[src/rtl/cam_capture_ctrl.sv]
// cam_capture_ctrl: captures RGB444 frames from an 8-bit DVP camera into a frame buffer; CAM_CAPTURE_STATS_EN enables frame_cnt.
// Latency: mem_we one clk after the detected pclk edge of each second byte (about 3-4 clk after the pin edge).
// Backpressure: none; the frame buffer must accept every mem_we strobe.
module cam_capture_ctrl #(
    parameter int IMG_W = 160,
    parameter int IMG_H = 120,
    parameter int AW    = 15
) (
    input  logic          clk,
    input  logic          rst,
    input  logic          CAM_pclk,
    input  logic          CAM_vsync,
    input  logic          CAM_href,
    input  logic [7:0]    CAM_px_data,
    input  logic          start,
    input  logic          cont,
    output logic [AW-1:0] mem_addr,
    output logic [11:0]   mem_data,
    output logic          mem_we,
    output logic          busy,
    output logic          done,
    output logic          err,
    output logic [7:0]    frame_cnt
);
    localparam int            NPIX      = IMG_W * IMG_H;
    localparam logic [AW-1:0] LAST_ADDR = AW'(NPIX - 1);
    localparam logic [15:0]   LINE_PX   = 16'(IMG_W);
    localparam logic [15:0]   FRAME_LN  = 16'(IMG_H);

    typedef enum logic [1:0] {IDLE, WAIT_VS, CAPTURE, DONE} state_t;
    state_t state, state_nxt;

    logic       pclk_s1, pclk_s2, pclk_q;
    logic       vs_s1, vs_s2, vs_q;
    logic       href_s1, href_s2, href_q;
    logic [7:0] dat_d1, dat_d2;

    logic        phase, cont_q, full;
    logic [3:0]  r_hold;
    logic [15:0] line_px, line_cnt;

    logic pe, vs_fall, vs_rise, href_fall;
    logic start_ok, enter_cap, cap;

    always_ff @(posedge clk) begin
        if (rst) begin
            pclk_s1 <= 1'b0; pclk_s2 <= 1'b0; pclk_q <= 1'b0;
            vs_s1   <= 1'b0; vs_s2   <= 1'b0; vs_q   <= 1'b0;
            href_s1 <= 1'b0; href_s2 <= 1'b0; href_q <= 1'b0;
            dat_d1  <= 8'd0; dat_d2  <= 8'd0;
        end else begin
            pclk_s1 <= CAM_pclk;    pclk_s2 <= pclk_s1; pclk_q <= pclk_s2;
            vs_s1   <= CAM_vsync;   vs_s2   <= vs_s1;   vs_q   <= vs_s2;
            href_s1 <= CAM_href;    href_s2 <= href_s1; href_q <= href_s2;
            dat_d1  <= CAM_px_data; dat_d2  <= dat_d1;
        end
    end

    assign pe        = pclk_s2 & ~pclk_q;
    assign vs_fall   = vs_q & ~vs_s2;
    assign vs_rise   = ~vs_q & vs_s2;
    assign href_fall = href_q & ~href_s2;
    assign start_ok  = (state == IDLE) && start;
    assign enter_cap = (state == WAIT_VS) && vs_fall;
    assign cap       = (state == CAPTURE);

    always_ff @(posedge clk) begin
        if (rst) state <= IDLE;
        else     state <= state_nxt;
    end

    always_comb begin
        state_nxt = state;
        busy      = 1'b0;
        done      = 1'b0;
        case (state)
            IDLE:    if (start) state_nxt = WAIT_VS;
            WAIT_VS: begin
                busy = 1'b1;
                if (vs_fall) state_nxt = CAPTURE;
            end
            CAPTURE: begin
                busy = 1'b1;
                if (vs_rise) state_nxt = DONE;
            end
            DONE: begin
                done      = 1'b1;
                state_nxt = cont_q ? WAIT_VS : IDLE;
            end
            default: state_nxt = IDLE;
        endcase
    end

    always_ff @(posedge clk) begin
        if (rst) begin
            mem_addr <= '0;
            mem_data <= 12'd0;
            mem_we   <= 1'b0;
            err      <= 1'b0;
            cont_q   <= 1'b0;
            phase    <= 1'b0;
            full     <= 1'b0;
            r_hold   <= 4'd0;
            line_px  <= 16'd0;
            line_cnt <= 16'd0;
        end else begin
            mem_we <= 1'b0;
            if (start_ok) begin
                cont_q <= cont;
                err    <= 1'b0;
            end
            if (enter_cap) begin
                mem_addr <= '0;
                phase    <= 1'b0;
                full     <= 1'b0;
                line_px  <= 16'd0;
                line_cnt <= 16'd0;
            end else begin
                if (mem_we && mem_addr != LAST_ADDR) mem_addr <= mem_addr + AW'(1);
                if (cap && pe && href_s2) begin
                    if (!phase) begin
                        r_hold <= dat_d2[3:0];
                        phase  <= 1'b1;
                    end else begin
                        phase <= 1'b0;
                        if (line_px != 16'hFFFF) line_px <= line_px + 16'd1;
                        // Once the last address is written, further pixels only flag an error.
                        if (full) begin
                            err <= 1'b1;
                        end else begin
                            mem_we   <= 1'b1;
                            mem_data <= {r_hold, dat_d2};
                            if (mem_addr == LAST_ADDR) full <= 1'b1;
                        end
                    end
                end
                if (cap && href_fall) begin
                    phase   <= 1'b0;
                    line_px <= 16'd0;
                    if (line_cnt != 16'hFFFF) line_cnt <= line_cnt + 16'd1;
                    if (phase || line_px != LINE_PX) err <= 1'b1;
                end
                if (cap && vs_rise && line_cnt != FRAME_LN) err <= 1'b1;
            end
        end
    end

`ifdef CAM_CAPTURE_STATS_EN
    always_ff @(posedge clk) begin
        if (rst)                frame_cnt <= 8'd0;
        else if (state == DONE) frame_cnt <= frame_cnt + 8'd1;
    end
`else
    assign frame_cnt = 8'd0;
`endif

endmodule
[config.mk]
export PLATFORM = asap7
export DESIGN_NAME = cam_capture_ctrl
export DESIGN_NICKNAME = d
export VERILOG_FILES = /design/src/rtl/cam_capture_ctrl.sv
export SDC_FILE = /design/constraint.sdc
export NUM_CORES = 1
export LEC_CHECK = 0
export BUFFER_PORTS_ARGS = -buffer_cell BUFx2_ASAP7_75t_R
export CAP_MARGIN = 20
export CORE_MARGIN = 2
export CORE_UTILIZATION = 40
export CORNER = TC
export CTS_BUF_LIST = BUFx4_ASAP7_75t_R BUFx8_ASAP7_75t_R
export DETAILED_ROUTE_END_ITERATION = 7
export SLEW_MARGIN = 20
export SYNTH_ARGS = -nofsm -noshare
export SYNTH_HDL_FRONTEND = slang
export SYNTH_SLANG_ARGS = --single-unit
[constraint.sdc]
# times in ps, capacitances in fF
create_clock -name clk -period 300 [get_ports clk]
set_input_delay 60 -clock clk [delete_from_list [all_inputs] [get_ports clk]]
set_output_delay 60 -clock clk [all_outputs]
set_load 2 [all_outputs]
[asap7_excerpts/config.mk]
# Excerpt of asap7/config.mk
# The design's config.mk overrides what is set with ?=.
export DONT_USE_CELLS          = *x1p*_ASAP7* *xp*_ASAP7*
export DONT_USE_CELLS          += SDF* ICG*
export IO_PLACER_H             ?= M4
export IO_PLACER_V             ?= M5
export MIN_ROUTING_LAYER       ?= M2
export MIN_CLK_ROUTING_LAYER   ?= M4
export MAX_ROUTING_LAYER       ?= M7
[asap7_excerpts/tech.lef]
# Excerpt of asap7/lef/asap7_tech_1x_201209.lef
LAYER M1
  TYPE ROUTING ;
  DIRECTION VERTICAL ;
  PITCH 0.036 ;
  WIDTH 0.018 ;
END M1
LAYER M2
  TYPE ROUTING ;
  DIRECTION HORIZONTAL ;
  WIDTH 0.018 ;
  PITCH 0.045 0.036 ;
END M2
LAYER M3
  TYPE ROUTING ;
  DIRECTION VERTICAL ;
  PITCH 0.036 ;
  WIDTH 0.018 ;
END M3
LAYER M4
  TYPE ROUTING ;
  DIRECTION HORIZONTAL ;
  PITCH 0.048 ;
  WIDTH 0.024 ;
END M4
LAYER M5
  TYPE ROUTING ;
  DIRECTION VERTICAL ;
  PITCH 0.048 ;
  WIDTH 0.024 ;
END M5
LAYER M6
  TYPE ROUTING ;
  DIRECTION HORIZONTAL ;
  PITCH 0.064 ;
  WIDTH 0.032 ;
END M6
LAYER M7
  TYPE ROUTING ;
  DIRECTION VERTICAL ;
  PITCH 0.064 ;
  WIDTH 0.032 ;
  TYPE ROUTING ;
  DIRECTION VERTICAL ;
END M7
# Excerpt of asap7/lef/asap7sc7p5t_28_R_1x_220121a.lef
SITE asap7sc7p5t
  CLASS CORE ;
  SIZE 0.054 BY 0.270 ;
END asap7sc7p5t
[asap7_excerpts/setRC.tcl]
# Excerpt of asap7/setRC.tcl
# kohm/um and fF/um, for estimates until the routed wires are extracted.
set_layer_rc -layer M2 -resistance 4.62311E-02 -capacitance 1.84542E-01
set_layer_rc -layer M3 -resistance 3.63251E-02 -capacitance 1.53955E-01
set_layer_rc -layer M4 -resistance 2.03083E-02 -capacitance 1.89434E-01
set_layer_rc -layer M5 -resistance 1.93005E-02 -capacitance 1.71593E-01
set_layer_rc -layer M6 -resistance 1.18619E-02 -capacitance 1.76146E-01
set_layer_rc -layer M7 -resistance 1.25311E-02 -capacitance 1.47030E-01
set_wire_rc -signal -resistance 3.23151E-02 -capacitance 1.73323E-01
set_wire_rc -clock -resistance 5.13971E-02 -capacitance 1.44549E-01
[asap7_excerpts/cells.lib]
/* Parts of the Liberty data used for synthesis and timing (excerpt, values as in the source).
   Cells: for some kinds of gate, the type with the most total area after synthesis (run 1). It also
   covers part of the worst setup path after synthesis (run 1). Delay tables are given for some arcs
   of that path. Units and nominal conditions, the same in each file, are given once. Everything
   else is left out. */
/* asap7/lib/NLDM/asap7sc7p5t_INVBUF_RVT_TT_nldm_220122.lib.gz */
library (asap7sc7p5t_INVBUF_RVT_TT_nldm_211120) {
  delay_model : table_lookup;
  capacitive_load_unit (1,ff);
  leakage_power_unit : "1pW";
  time_unit : "1ps";
  voltage_unit : "1V";
  input_threshold_pct_fall : 50;
  input_threshold_pct_rise : 50;
  nom_temperature : 25;
  nom_voltage : 0.7;
  output_threshold_pct_fall : 50;
  output_threshold_pct_rise : 50;
  slew_lower_threshold_pct_fall : 10;
  slew_lower_threshold_pct_rise : 10;
  slew_upper_threshold_pct_fall : 90;
  slew_upper_threshold_pct_rise : 90;
  operating_conditions (PVT_0P7V_25C) {
    process : 1;
    temperature : 25;
    voltage : 0.7;
  }
  cell (INVx1_ASAP7_75t_R) {
    area : 0.04374;
    leakage_power () {
      value : 51.1588;
    }
    pin (Y) {
      direction : output;
      function : "!A";
      max_capacitance : 46.08;
    }
    pin (A) {
      direction : input;
      capacitance : 0.619928;
    }
  }
}
/* asap7/lib/NLDM/asap7sc7p5t_OA_RVT_TT_nldm_211120.lib.gz */
library (asap7sc7p5t_OA_RVT_TT_nldm_211120) {
  lu_table_template (delay_template_7x7_x1) {
    variable_1 : input_net_transition;
    variable_2 : total_output_net_capacitance;
  }
  cell (OA211x2_ASAP7_75t_R) {
    area : 0.11664;
    leakage_power () {
      value : 158.446;
    }
    pin (Y) {
      direction : output;
      function : "(A1 * B * C) + (A2 * B * C)";
      max_capacitance : 92.16;
    }
    pin (A1) {
      direction : input;
      capacitance : 0.488092;
    }
    pin (A2) {
      direction : input;
      capacitance : 0.516908;
    }
    pin (B) {
      direction : input;
      capacitance : 0.393812;
    }
    pin (C) {
      direction : input;
      capacitance : 0.404454;
    }
  }
  cell (OAI21x1_ASAP7_75t_R) {
    area : 0.11664;
    pin (Y) {
      direction : output;
      function : "(!A1 * !A2) + (!B)";
      max_capacitance : 46.08;
      timing () {
        related_pin : "A2";
        timing_sense : negative_unate;
        timing_type : combinational;
        cell_rise (delay_template_7x7_x1) {
          index_1 ("5, 10, 20, 40, 80, 160, 320");
          index_2 ("0.72, 1.44, 2.88, 5.76, 11.52, 23.04, 46.08");
          values ( \
            "10.3322, 13.1683, 18.7966, 29.9517, 52.2451, 96.7766, 185.788", \
            "11.6909, 14.5349, 20.1832, 31.3675, 53.6559, 98.1501, 187.188", \
            "14.1583, 17.2087, 22.8561, 34.0502, 56.3046, 100.952, 189.98", \
            "17.7709, 21.4119, 27.9083, 39.3948, 61.8334, 106.403, 195.057", \
            "22.9054, 27.3503, 35.5232, 49.1045, 72.5953, 117.166, 206.036", \
            "29.9966, 36.0839, 46.4939, 63.1631, 91.4179, 138.746, 228.205", \
            "40.5997, 48.6266, 61.9226, 83.4973, 119.041, 175.968, 270.975" \
          );
        }
      }
    }
    pin (A1) {
      direction : input;
      capacitance : 1.1124;
    }
    pin (A2) {
      direction : input;
      capacitance : 0.952497;
    }
    pin (B) {
      direction : input;
      capacitance : 1.25069;
    }
  }
}
/* asap7/lib/NLDM/asap7sc7p5t_SEQ_RVT_TT_nldm_220123.lib */
library (asap7sc7p5t_SEQ_RVT_TT_nldm_220123) {
  cell (DFFHQNx1_ASAP7_75t_R) {
    area : 0.2916;
    leakage_power () {
      value : 229.737;
    }
    pin (QN) {
      direction : output;
      function : "IQN";
      max_capacitance : 46.08;
    }
    pin (CLK) {
      direction : input;
      capacitance : 0.474736;
    }
    pin (D) {
      direction : input;
      capacitance : 0.558822;
    }
    ff (IQN,IQNN) {
      clocked_on : "CLK";
      next_state : "!D";
    }
  }
}
/* asap7/lib/NLDM/asap7sc7p5t_SIMPLE_RVT_TT_nldm_211120.lib.gz */
library (asap7sc7p5t_SIMPLE_RVT_TT_nldm_211120) {
  lu_table_template (delay_template_7x7_x1) {
    variable_1 : input_net_transition;
    variable_2 : total_output_net_capacitance;
  }
  cell (OR5x1_ASAP7_75t_R) {
    area : 0.11664;
    pin (Y) {
      direction : output;
      function : "(A) + (B) + (C) + (D) + (E)";
      max_capacitance : 46.08;
      timing () {
        related_pin : "E";
        timing_sense : positive_unate;
        timing_type : combinational;
        cell_fall (delay_template_7x7_x1) {
          index_1 ("5, 10, 20, 40, 80, 160, 320");
          index_2 ("0.72, 1.44, 2.88, 5.76, 11.52, 23.04, 46.08");
          values ( \
            "45.4282, 49.9858, 57.2298, 69.0952, 89.6148, 127.793, 202.651", \
            "46.5301, 51.051, 58.3369, 70.1981, 90.7104, 128.885, 203.747", \
            "48.4148, 52.9409, 60.2208, 72.0801, 92.6114, 130.787, 205.631", \
            "51.6454, 56.1852, 63.4548, 75.3126, 95.836, 134.026, 208.878", \
            "56.4926, 61.1164, 68.4875, 80.4544, 101.062, 139.182, 214.048", \
            "62.7173, 67.5539, 75.1443, 87.3886, 108.389, 146.953, 221.826", \
            "71.0968, 76.2651, 84.3625, 97.1768, 118.579, 157.382, 232.573" \
          );
        }
      }
    }
    pin (A) {
      direction : input;
      capacitance : 0.516661;
    }
    pin (B) {
      direction : input;
      capacitance : 0.469667;
    }
    pin (C) {
      direction : input;
      capacitance : 0.468006;
    }
    pin (D) {
      direction : input;
      capacitance : 0.468636;
    }
    pin (E) {
      direction : input;
      capacitance : 0.505944;
    }
  }
}
=== Yosys cells after proc, flatten, opt, wreduce, memory -nomap -nowiden ===
Index checks and enable logic that the tools add are counted.

* Shift-type cells: 0
* $lt $le $gt $ge: 0
* Reduce and logical (&&, ||, !) cells: 20
* Div/mod/pow operators: 0
* Add/subtract/negate cells: 3
* Bitwise operators: 12
* Muxes and demuxes: 19
* Equality and inequality tests: 12
* $mul: 0

{| class="wikitable"
|+ Operators with widths
! cell !! number
|-
| $add A16 B1 Y16 const B || 2
|-
| $ne A16 B16 Y1 const B || 2
|-
| $ne A16 B7 Y1 const B || 1
|-
| $ne A16 B8 Y1 const B || 1
|-
| $add A15 B1 Y15 const B || 1
|-
| $eq A15 B15 Y1 const B || 1
|-
| $mux W1 || 15
|-
| $ne A15 B15 Y1 const B || 1
|-
| $reduce_and A3 Y1 || 3
|-
| $logic_and A1 B1 Y1 || 8
|-
| $not A1 Y1 || 8
|-
| $pmux W2 S4 || 1
|-
| $mux W2 || 3
|-
| $ne A2 B2 Y1 const B || 3
|-
| $and A1 B1 Y1 || 4
|-
| $eq A2 B2 Y1 const B || 2
|-
| $reduce_and A2 Y1 || 2
|-
| $reduce_and A4 Y1 || 1
|-
| $reduce_or A2 Y1 || 2
|-
| $reduce_or A4 Y1 || 1
|-
| $reduce_or A3 Y1 || 1
|-
| $eq A2 B1 Y1 const B || 1
|-
| $logic_not A2 Y1 || 1
|-
| $logic_or A1 B1 Y1 || 1
|}

* Register bits: 95
* Memory bits (writable): 0
* Bits of input ports: 15
* Memories kept: 0
* Word-level logic and storage cells: 88
* ROM bits: 0
* Latch bits: 0

=== Depth between registers and ports, before layout ===
Gate-level depths: netlist (run 1).

* Word-level depth: 10
* Depth in mapped cells: 7
* Depth with buffers taken out: 5

=== Worst setup path after synthesis (run 1) ===
Ideal clock, no wire load.

* Path type: register -> register
* Start: register mem_addr[2]
* End: register mem_addr[14]
* Cell stages (with the launch flop): 6
* Library setup time: 20.2 ps
* Slack: -2.6 ps
* Required time: 279.8 ps
* Arrival time: 282.4 ps
* Path through: DFFHQNx1 OR4x1 OR5x1 OR4x1 OAI21x1 AND3x2

* Word-level cells in the longest chain between the ends: 2
* Elaborated cells on any way between the ends: 3
* Those cells by class: add/sub: 1; eq/ne: 1; reduce/logical: 1

{| class="wikitable"
|+ RTL lines
! what !! line !! text
|-
| start, declared || 17 || <nowiki>output logic [AW-1:0] mem_addr,</nowiki>
|-
| start signal, assigned || 119 || <nowiki>if (mem_we && mem_addr != LAST_ADDR) mem_addr <= mem_addr + AW'(1);</nowiki>
|-
| branches (longest 2 deep; another with $add A15 B1 Y15) || -- ||
|}

Parallel ways; which one is timed is not known.
A chain may end at the register's enable or synchronous reset.

=== Worst setup path after layout (run 1) ===
* Start: register line_px[5]
* End: register line_px[1]

* Word-level cells in the longest chain between the ends: 2

{| class="wikitable"
|+ RTL lines
! what !! line !! text
|-
| start, declared || 40 || <nowiki>logic [15:0] line_px, line_cnt;</nowiki>
|-
| start signal, assigned || 126 || <nowiki>if (line_px != 16'hFFFF) line_px <= line_px + 16'd1;</nowiki>
|-
| $ne A16 B16 Y1 || 126 ||
|-
| $reduce_and A3 Y1 (no source line) || -- ||
|}

No other way between the ends.

=== The excerpt's cells in the synthesized netlist (run 1) ===
{| class="wikitable"
|+ Cells by type
! library cell !! number !! area of all instances (um^2)
|-
| DFFHQNx1 || 95 || 27.702
|-
| OA211x2 || 33 || 3.849
|-
| OAI21x1 || 22 || 2.566
|-
| INVx1 || 58 || 2.537
|-
| OR5x1 || 6 || 0.700
|-
| types not in the excerpt (25) || 242 || 23.051
|-
| all cells || 456 || 60.405
|}

=== Slew, load and delay along the worst setup path after synthesis (run 1) ===
Ideal clock, no wire load.

* Path type: register -> register
* Launch clock arrival: 0.0 ps

{| class="wikitable"
|+ Arcs
! library cell !! arc !! transitions !! input transition (ps) !! fanout !! output load (fF) !! cell delay (ps)
|-
| DFFHQNx1 || CLK->QN || rise->fall || 0.0 || 4 || 2.97 || 57.6
|-
| OR4x1 || C->Y || fall->fall || 35.6 || 6 || 3.16 || 53.8
|-
| OR5x1 || E->Y || fall->fall || 30.7 || 7 || 4.33 || 67.9
|-
| OR4x1 || C->Y || fall->fall || 40.9 || 5 || 3.96 || 57.8
|-
| OAI21x1 || A2->Y || fall->rise || 35.8 || 1 || 0.58 || 16.3
|-
| AND3x2 || C->Y || rise->rise || 21.9 || 1 || 0.56 || 28.9
|}

* Arrival time: 282.4 ps
* Required time: 279.8 ps
* Slack: -2.6 ps

==> results of run 1 <==
-- where the power goes --
part	internal (W)	leakage, nW	switching (W)
Clock	0.0000757	1.94	0.000132
Sequential	0.000376	20.9	0.00000303
Combinational	0.0000105	44.8	0.0000140
Total	0.000462	67.7	0.000149
-- layer usage --
metal / wire length, µm / track usage (%)
M7: 0 / 0
M6: 0 / 0
M5: 46 / 2.04
M4: 78 / 2.18
M3: 495 / 9.57
M2: 454 / 10.8
-- worst max-delay path, delay by kind of cell, from the launching register on --
family                 cells  cell delay (ps)
buffers and inverters      1               34
AOI/OAI and AO/OA          2               46
and+or+nand+nor            3              132
DFF                        1               73
-- final timing paths --
check                      start  cells past startpoint          to
setup / recovery      line_px[5]                      6  line_px[1]
hold / removal    CAM_px_data[4]                      2   dat_d1[4]
setup reg to reg      line_px[5]                      6  line_px[1]
hold reg to reg        dat_d1[0]                      1   dat_d2[0]
-- cell families (layout without fill, tap and decap cells) --
kind of cell,after synthesis,after routing,synth area share [%]
flip-flops,95,95,45.9
other,1,8,0.0724
buffers and inverters,91,156,8.21
AND/OR/NAND/NOR,171,171,26.6
AO/OA/AOI/OAI,90,90,17.1
XOR/XNOR,8,8,2.12
-- stage by stage --
step / util (%) / area, µm² / setup WS (ps) / hold WS [ps] / power [W]
4_1_cts: 47.9 / 69.5 / 12.7 / 4.20 / 0.000617
3_3_place_gp: 46.7 / 67.7 / 22.4 / 45.9 / 0.000420
2_1_floorplan: - / 60.7 / 1.99 / 45.1 / 0.000415
6_report: 47.9 / 69.5 / 11.6 / 7.27 / 0.000611
3_5_place_dp: 46.7 / 67.7 / 17.2 / 46.9 / 0.000420
5_1_grt: 47.9 / 69.5 / 4.05 / 0.453 / 0.000630
-- state kept, by name, summed over array words and instances (netlist names) --
register,cells
pclk_q,1
vs_s1,1
line_px,16
full,1
href_q,1
vs_s2,1
line_cnt,16
dat_d1,8
href_s1,1
mem_addr,15
err,1
pclk_s1,1
href_s2,1
r_hold,4
cont_q,1
dat_d2,8
phase,1
mem_we,1
vs_q,1
mem_data,12
pclk_s2,1
state,2
-- cell usage after synthesis --
| library cell | n | share of area [%] |
|---|---|---|
| OR5x1 | 6 | 1.2 |
| OA211x2 | 33 | 6.4 |
| NAND2x1 | 24 | 3.5 |
| AND3x1 | 19 | 2.8 |
| AO21x1 | 14 | 2.0 |
| AO31x2 | 2 | 0.77 |
| DFFHQNx1 | 95 | 46 |
| BUFx3 | 2 | 0.29 |
| AOI21x1 | 6 | 1.2 |
| XOR2x2 | 5 | 1.3 |
| OA21x2 | 10 | 1.7 |
| NOR3x1 | 3 | 0.80 |
| AOI211x1 | 1 | 0.29 |
| INVx1 | 58 | 4.2 |
| OAI22x1 | 1 | 0.24 |
| AND3x2 | 1 | 0.17 |
| NAND3x1 | 2 | 0.53 |
| OR3x1 | 17 | 2.5 |
| INVx2 | 1 | 0.097 |
| AOI221x1 | 1 | 0.34 |
| OR4x1 | 21 | 3.5 |
| BUFx2 | 30 | 3.6 |
| XNOR2x2 | 3 | 0.80 |
| AND4x1 | 9 | 1.5 |
| AND2x2 | 24 | 3.5 |
| AND5x1 | 4 | 0.77 |
| NOR2x1 | 27 | 3.9 |
| OAI21x1 | 22 | 4.2 |
| TIELOx1 | 1 | 0.072 |
| OR2x2 | 14 | 2.0 |
-- cell type report --
type | instances | area share (%)
tie | 8 | 0.504
multi-input combinational | 269 | 39.9
clock buffer | 10 | 1.57
timing repair buffer | 82 | 9.72
inverter | 59 | 3.74
tap | 88 | 3.69
clock inverter | 5 | 1.03
sequential | 95 | 39.9
==> flow_metrics.py, run 1 <==
metrics = {
    "global_routing": {
        "globalRouteOverflowTotal": 0,
        "grt_pass1_vias": 3778,
        "grtUsageTotal_pct": 5.03,
        "grt_pass1_wl_um": 1760,
        "grt_max_degree": 30,
    },
    "setup_path": {
        "crit_required_ps": 363,
        "crit_path_max_incr_delay_ps": 73,
        "critical_path.max_fanout": 7,
        "crit_chain": "OR4x1 > OR4x1 > NAND3x1 > BUFx3 > OAI21x1 > OA211x2",
        "crit_path_top_delay_cell": "DFFHQNx1",
        "cp_common_cell": "OR4x1",
        "cp-end-kind": "register",
        "crit_path_start_kind": "register",
        "ff2ff_setup_slack_ps": 12,
        "crit_arrival_ps": 351,
        "crit_type": "register to register",
    },
    "placed_design": {
        "dp_cells": 601,
        "hpwl_um": 805,
        "port_buffers": 45,
        "place.gp.congestion": 0.548,
    },
    "routing": {
        "drc_errors": 0,
        "ant_nets": 0,
        "wl_per_cell_um": 1.75,
        "drt_iter0_drc": 110,
        "drt-vias-per-instance": 6.40,
        "drtPass1Iterations": 4,
        "totalWireLength_um": 1080,
        "via_count": 3945,
    },
    "cts": {
        "clk_latency_ps": 66,
        "h-tree-depth": 3,
        "cts_resized": 0,
        "path_clk_slew_ps": 29,
        "holdBufCountCts": 0,
        "cts_setup_buffers": 0,
        "cts_inserted_buffers": 9,
        "cts-root-buf": "BUFx4",
        "clkSinkCount": 95,
        "cts_tree": "done",
        "clockBufferDepth": 2,
    },
    "floorplan": {
        "rows": 44,
        "die_w_um": 16.3,
        "ioPinCount": 54,
        "initial_core_util_pct": 41.7,
        "die_height_um": 16.3,
        "dieArea_um2": 265,
        "core_region_area_um2": 145,
    },
    "pwr": {
        "powerDensity_nw_per_um2": 8800,
        "ir_drop_mv": 2.57,
        "leakage_nw": 67.7,
    },
    "cells_and_area": {
        "n_antenna_cell": 0,
        "final_common_cell": "DFFHQNx1",
        "layout.nets": 539,
        "drive_above_1_share_pct": 36.0,
        "seqCellArea_um2": 27.7,
        "multi_input_area_um2": 27.7,
        "fin_cells": 616,
        "nFillCells": 772,
        "area_delta_synth_final_pct": 15.0,
        "layout_common_cells": "DFFHQNx1 (95), INVx1 (58), BUFx2 (45), OA211x2 (33), BUFx3 (33)",
    },
    "sta": {
        "rsz0062_at_grt": "no",
        "min_period_ps": 288,
        "fmax_mhz": 3470,
        "fin_crit_sh_pct": 96.1,
        "setup-violations-final": 0,
        "tns_ps": 0,
        "finalHoldViolCount": 0,
        "tightest_slew_ps": 88.6,
        "max_slew_margin_pct": 72.3,
        "skew_ps": 4.59,
        "drv_slew": 0,
    },
    "job": {
        "max-cap-violations": 0,
    },
    "synthesis": {
        "synth_area_per_cell_um2": 0.132,
        "yosys.cell_types.count": 30,
        "synth_area_um2": 60.4,
        "ys_seq_area_share_pct": 45.9,
        "ys.warnings.count": 1,
        "yosys_register_bits": 95,
        "synthCells": 456,
    },
    "run_status": {
        "status": "complete, no violations",
    },
    "min_path": {
        "hp-class": "input pin to register",
    },
}
(Power assumes the default switching activity.)
==> inputs of run 2 (changes only) <==
--- a/config.mk
+++ b/config.mk
@@ -5,7 +5,7 @@
 export SDC_FILE = /design/constraint.sdc
 export NUM_CORES = 1
 export LEC_CHECK = 0
-export BUFFER_PORTS_ARGS = -buffer_cell BUFx2_ASAP7_75t_R
+export BUFFER_PORTS_ARGS = -buffer_cell BUFx4_ASAP7_75t_R
 export CAP_MARGIN = 20
 export CORE_MARGIN = 2
 export CORE_UTILIZATION = 40
==> flow_metrics.py, run 2 (synthesized netlist as in run 1, its figures left out) <==
metrics = {
    "setup_path": {
        "r2r-start": "state[1]",
        "crit_arrival_ps": 227,
        "worst_r2r_path_depth": 5,
        "crit_required_ps": 240,
        "ff2ff_setup_slack_ps": 14,
        "crit_type": "register to output port",
        "critical_path.max_fanout": 5,
        "r2r-end": "line_cnt[11]",
        "cp-end-kind": "output port",
        "crit_path_start_kind": "register",
    },
    "cells_and_area": {
        "postLayoutCoreUtil_pct": 49.4,
        "n_antenna_cell": 0,
        "layout_common_cells": "DFFHQNx1 (95), INVx1 (58), BUFx4 (54), BUFx3 (39), OA211x2 (33)",
        "largestRegisters": "line_cnt x16, line_px x16, mem_addr x15",
        "final_area_um2": 71.7,
        "area_delta_synth_final_pct": 18.6,
        "final_common_cell": "DFFHQNx1",
        "drive_above_1_share_pct": 36.7,
        "layout.nets": 544,
    },
    "placed_design": {
        "place.gp.congestion": 0.576,
        "place_area_um2": 69.4,
        "port_buffers": 45,
        "hpwl_um": 826,
    },
    "sta": {
        "skew_ps": 5.31,
        "fin_crit_sh_pct": 95.7,
        "drv_slew": 0,
        "finalHoldViolCount": 0,
        "tns_ps": 0,
        "fmax_mhz": 3480,
        "min_period_ps": 287,
        "max_slew_margin_pct": 72.8,
        "setup-violations-final": 0,
        "holdWs_ps": 13.9,
        "rsz0062_at_grt": "no",
        "tightest_slew_ps": 86.9,
    },
    "job": {
        "max-cap-violations": 0,
    },
    "floorplan": {
        "core_region_area_um2": 145,
        "initial_core_util_pct": 41.7,
        "die_height_um": 16.3,
        "ioPinCount": 54,
        "die_w_um": 16.3,
        "rows": 44,
        "dieArea_um2": 265,
    },
    "routing": {
        "drt_iter0_drc": 93,
        "drtPass1Iterations": 3,
        "totalWireLength_um": 1090,
        "drt-vias-per-instance": 6.42,
        "via_count": 3993,
        "wl_per_cell_um": 1.75,
        "drc_errors": 0,
        "ant_nets": 0,
    },
    "min_path": {
        "hold_path_end": "dat_d1[4]",
        "hold_path.startpoint": "CAM_px_data[4]",
        "hp-class": "input pin to register",
        "whs_path_depth": 2,
    },
    "global_routing": {
        "grt_pass1_wl_um": 1770,
        "globalRouteOverflowTotal": 0,
        "grt_pass1_vias": 3781,
        "grt_max_degree": 29,
        "grtUsageTotal_pct": 5.09,
    },
    "pwr": {
        "ir_drop_mv": 3.01,
        "total_power_w": 0.000620,
        "powerDensity_nw_per_um2": 8660,
        "leakage_nw": 72.5,
    },
    "cts": {
        "h-tree-depth": 3,
        "cts_inserted_buffers": 9,
        "clockBufferDepth": 2,
        "clk_latency_ps": 67,
        "cts_tree": "done",
        "path_clk_slew_ps": 32,
        "holdBufCountCts": 0,
        "cts-root-buf": "BUFx4",
        "clkSinkCount": 95,
        "cts_resized": 0,
        "cts_setup_buffers": 0,
    },
    "run_status": {
        "status": "complete, no violations",
    },
}
run 2: stage by stage:
step | setup WS [ps] | std cells
after floorplan | 1.99 | 463
after global placement | 21.7 | 606
after detailed placement | 19.0 | 606
after CTS | 10.2 | 622
after global routing | 3.93 | 622
final | 12.9 | 622
run 2: area by class of cell:
| cell class | count | area [µm²] |
|---|---|---|
| well taps | 88 | 2.57 |
| clock buffers | 9 | 0.919 |
| tie cells | 8 | 0.350 |
| repair buffers | 87 | 8.44 |
| multi-input cells | 269 | 27.7 |
| fillers | 707 | 73.3 |
| clock inverters | 7 | 1.39 |
| inverters | 59 | 2.60 |
| flip-flops and latches | 95 | 27.7 |
run 2: report_power, final:
| part | leakage [nW] | switching [W] | internal (W) | total (W) |
|---|---|---|---|---|
| Clock | 2.02 | 0.000145 | 0.0000704 | 0.000216 |
| Combinational | 49.5 | 0.0000139 | 0.0000119 | 0.0000258 |
| Sequential | 20.9 | 0.00000314 | 0.000376 | 0.000379 |
run 2: worst max-delay path by stage:
| stage | start | endpoint | slack [ps] | depth (start not counted) |
|---|---|---|---|---|
| 4_1_cts | state[0] | busy | 10 | 3 |
| 3_5_place_dp | state[1] | line_cnt[11] | 19 | 5 |
| 5_1_grt | state[0] | busy | 4 | 3 |
| 2_1_floorplan | mem_addr[2] | mem_addr[14] | 2 | 5 |
| 3_3_place_gp | mem_addr[3] | mem_addr[14] | 22 | 5 |
| 6_report | state[0] | busy | 13 | 3 |
run 2: worst max-delay path, stage by stage (launching register included):
cell and delay (ps):
DFFHQNx1 72, BUFx3 30, XOR2x2 33, BUFx4 25
run 2: layer usage:
layer  wire [µm]  track usage [%]
M2           461             11.3
M3           501             9.59
M4            78             2.08
M5            45             1.93
M6             0                0
M7             0                0
==> inputs of run 3 (changes only) <==
--- a/config.mk
+++ b/config.mk
@@ -10,7 +10,6 @@
 export CORE_MARGIN = 2
 export CORE_UTILIZATION = 40
 export CORNER = TC
-export CTS_BUF_LIST = BUFx4_ASAP7_75t_R BUFx8_ASAP7_75t_R
 export DETAILED_ROUTE_END_ITERATION = 7
 export SLEW_MARGIN = 20
 export SYNTH_ARGS = -nofsm -noshare
==> flow_metrics.py, run 3 (synthesized netlist as in run 1, its figures left out) <==
metrics = {
    "cts": {
        "h-tree-depth": 3,
        "cts_resized": 0,
        "cts-root-buf": "BUFx4",
        "path_clk_slew_ps": 32,
        "cts_inserted_buffers": 9,
        "holdBufCountCts": 0,
        "cts_tree": "done",
        "cts_setup_buffers": 0,
        "clk_latency_ps": 67,
        "clockBufferDepth": 2,
        "clkSinkCount": 95,
    },
    "setup_path": {
        "crit_path_top_delay_cell": "DFFHQNx1",
        "crit_path_start_kind": "register",
        "critical_path_buf_inv_count": 2,
        "crit_family": "flip-flops",
        "cp-end-kind": "output port",
        "crit_chain": "BUFx3 > XOR2x2 > BUFx4",
        "crit_path_max_incr_delay_ps": 71,
        "crit_required_ps": 240,
        "crit_type": "register to output port",
        "critical_path.max_fanout": 5,
        "crit_arrival_ps": 227,
    },
    "routing": {
        "totalWireLength_um": 1090,
        "via_count": 4019,
        "drtPass1Iterations": 4,
        "drt-vias-per-instance": 6.46,
        "ant_nets": 0,
        "drt_iter0_drc": 105,
        "drc_errors": 0,
        "wl_per_cell_um": 1.75,
    },
    "pwr": {
        "total_power_w": 0.000633,
        "leakage_nw": 72.7,
        "ir_drop_mv": 3.04,
        "powerDensity_nw_per_um2": 8820,
    },
    "floorplan": {
        "ioPinCount": 54,
        "die_height_um": 16.3,
        "rows": 44,
        "die_w_um": 16.3,
        "initial_core_util_pct": 41.7,
        "dieArea_um2": 265,
        "core_region_area_um2": 145,
    },
    "sta": {
        "tightest_slew_ps": 87.2,
        "tns_ps": 0,
        "min_period_ps": 287,
        "finalHoldViolCount": 0,
        "fin_crit_sh_pct": 95.5,
        "fmax_mhz": 3490,
        "rsz0062_at_grt": "no",
        "setup_ws_ps": 13.4,
        "setup-violations-final": 0,
        "skew_ps": 5.29,
        "drv_slew": 0,
        "max_slew_margin_pct": 72.7,
    },
    "cells_and_area": {
        "nFillCells": 706,
        "layout.nets": 544,
        "drive_above_1_share_pct": 36.7,
        "layout_common_cells": "DFFHQNx1 (95), INVx1 (58), BUFx4 (54), BUFx3 (39), OA211x2 (33)",
        "final_common_cell": "DFFHQNx1",
        "seqCellArea_um2": 27.7,
        "largestRegisters": "line_cnt x16, line_px x16, mem_addr x15",
        "multi_input_area_um2": 27.7,
        "fin_cells": 622,
        "area_delta_synth_final_pct": 18.9,
        "final_area_um2": 71.8,
        "n_antenna_cell": 0,
    },
    "run_status": {
        "status": "complete, no violations",
    },
    "placed_design": {
        "place_area_um2": 69.4,
        "port_buffers": 45,
        "place_worst_setup_slack_ps": 19.0,
        "hpwl_um": 826,
        "dp_cells": 606,
        "place.gp.congestion": 0.576,
    },
    "global_routing": {
        "grtUsageTotal_pct": 5.08,
        "grt_max_degree": 29,
        "grt-busiest-layer": "M2",
        "globalRouteOverflowTotal": 0,
        "m2_usage_pct": 11.3,
        "grt_pass1_vias": 3787,
        "grt_use_m4_pct": 2.03,
        "grtUsagem3_pct": 9.60,
        "grt_pass1_wl_um": 1770,
    },
    "job": {
        "max-cap-violations": 0,
    },
    "min_path": {
        "hp-class": "input pin to register",
    },
}
==> run 3: cell count changes in the layout (fill, tap and decap cells not counted), sizes merged <==
cell	delta
INV	-1
BUF	+1
==> run 3: worst paths after layout <==
path,from,to,slack (ps),cells past startpoint
hold reg to reg,dat_d1[5],dat_d2[5],45,1
hold / removal,CAM_px_data[4],dat_d1[4],14,2
setup / recovery,state[0],busy,13,3
setup reg to reg,state[1],line_cnt[11],14,5
==> run 3: final cells by class <==
type	instances	area share [%]
clock inverters	6	1.85
inverters	59	3.61
repair buffers	87	11.8
multi-input cells	269	38.6
clock buffers	10	1.56
tie cells	8	0.487
well taps	88	3.57
flip-flops and latches	95	38.6
==> run 3: power breakdown <==
part / switching (W) / internal [W] / total, W / leakage, nW
registers: 0.00000312 / 0.000376 / 0.000379 / 20.9
logic: 0.0000139 / 0.0000119 / 0.0000259 / 49.5
clock network: 0.000145 / 0.0000835 / 0.000229 / 2.28
total: 0.000162 / 0.000471 / 0.000633 / 72.7
==> run 3: metal layers <==
layer / wire [µm] / share of wire [%]
M7: 0 / 0
M6: 0 / 0
M5: 45 / 4.1
M4: 80 / 7.4
M3: 503 / 46
M2: 458 / 42
==> run 3: per-stage QoR <==
stage          util, %  hold WS [ps]
6_report          49.5          14.0
5_1_grt           49.5          7.01
4_1_cts           49.5          10.8
3_5_place_dp      47.8          46.1
3_3_place_gp      47.8          45.9
2_1_floorplan        -          45.1
==> run 3: worst register-to-register path, stage by stage, from the launching register on <==
cell and delay (ps):
DFFHQNx1 72, BUFx6f 31, OR4x1 52, AO21x1 58, OR3x1 44, AOI21x1 14
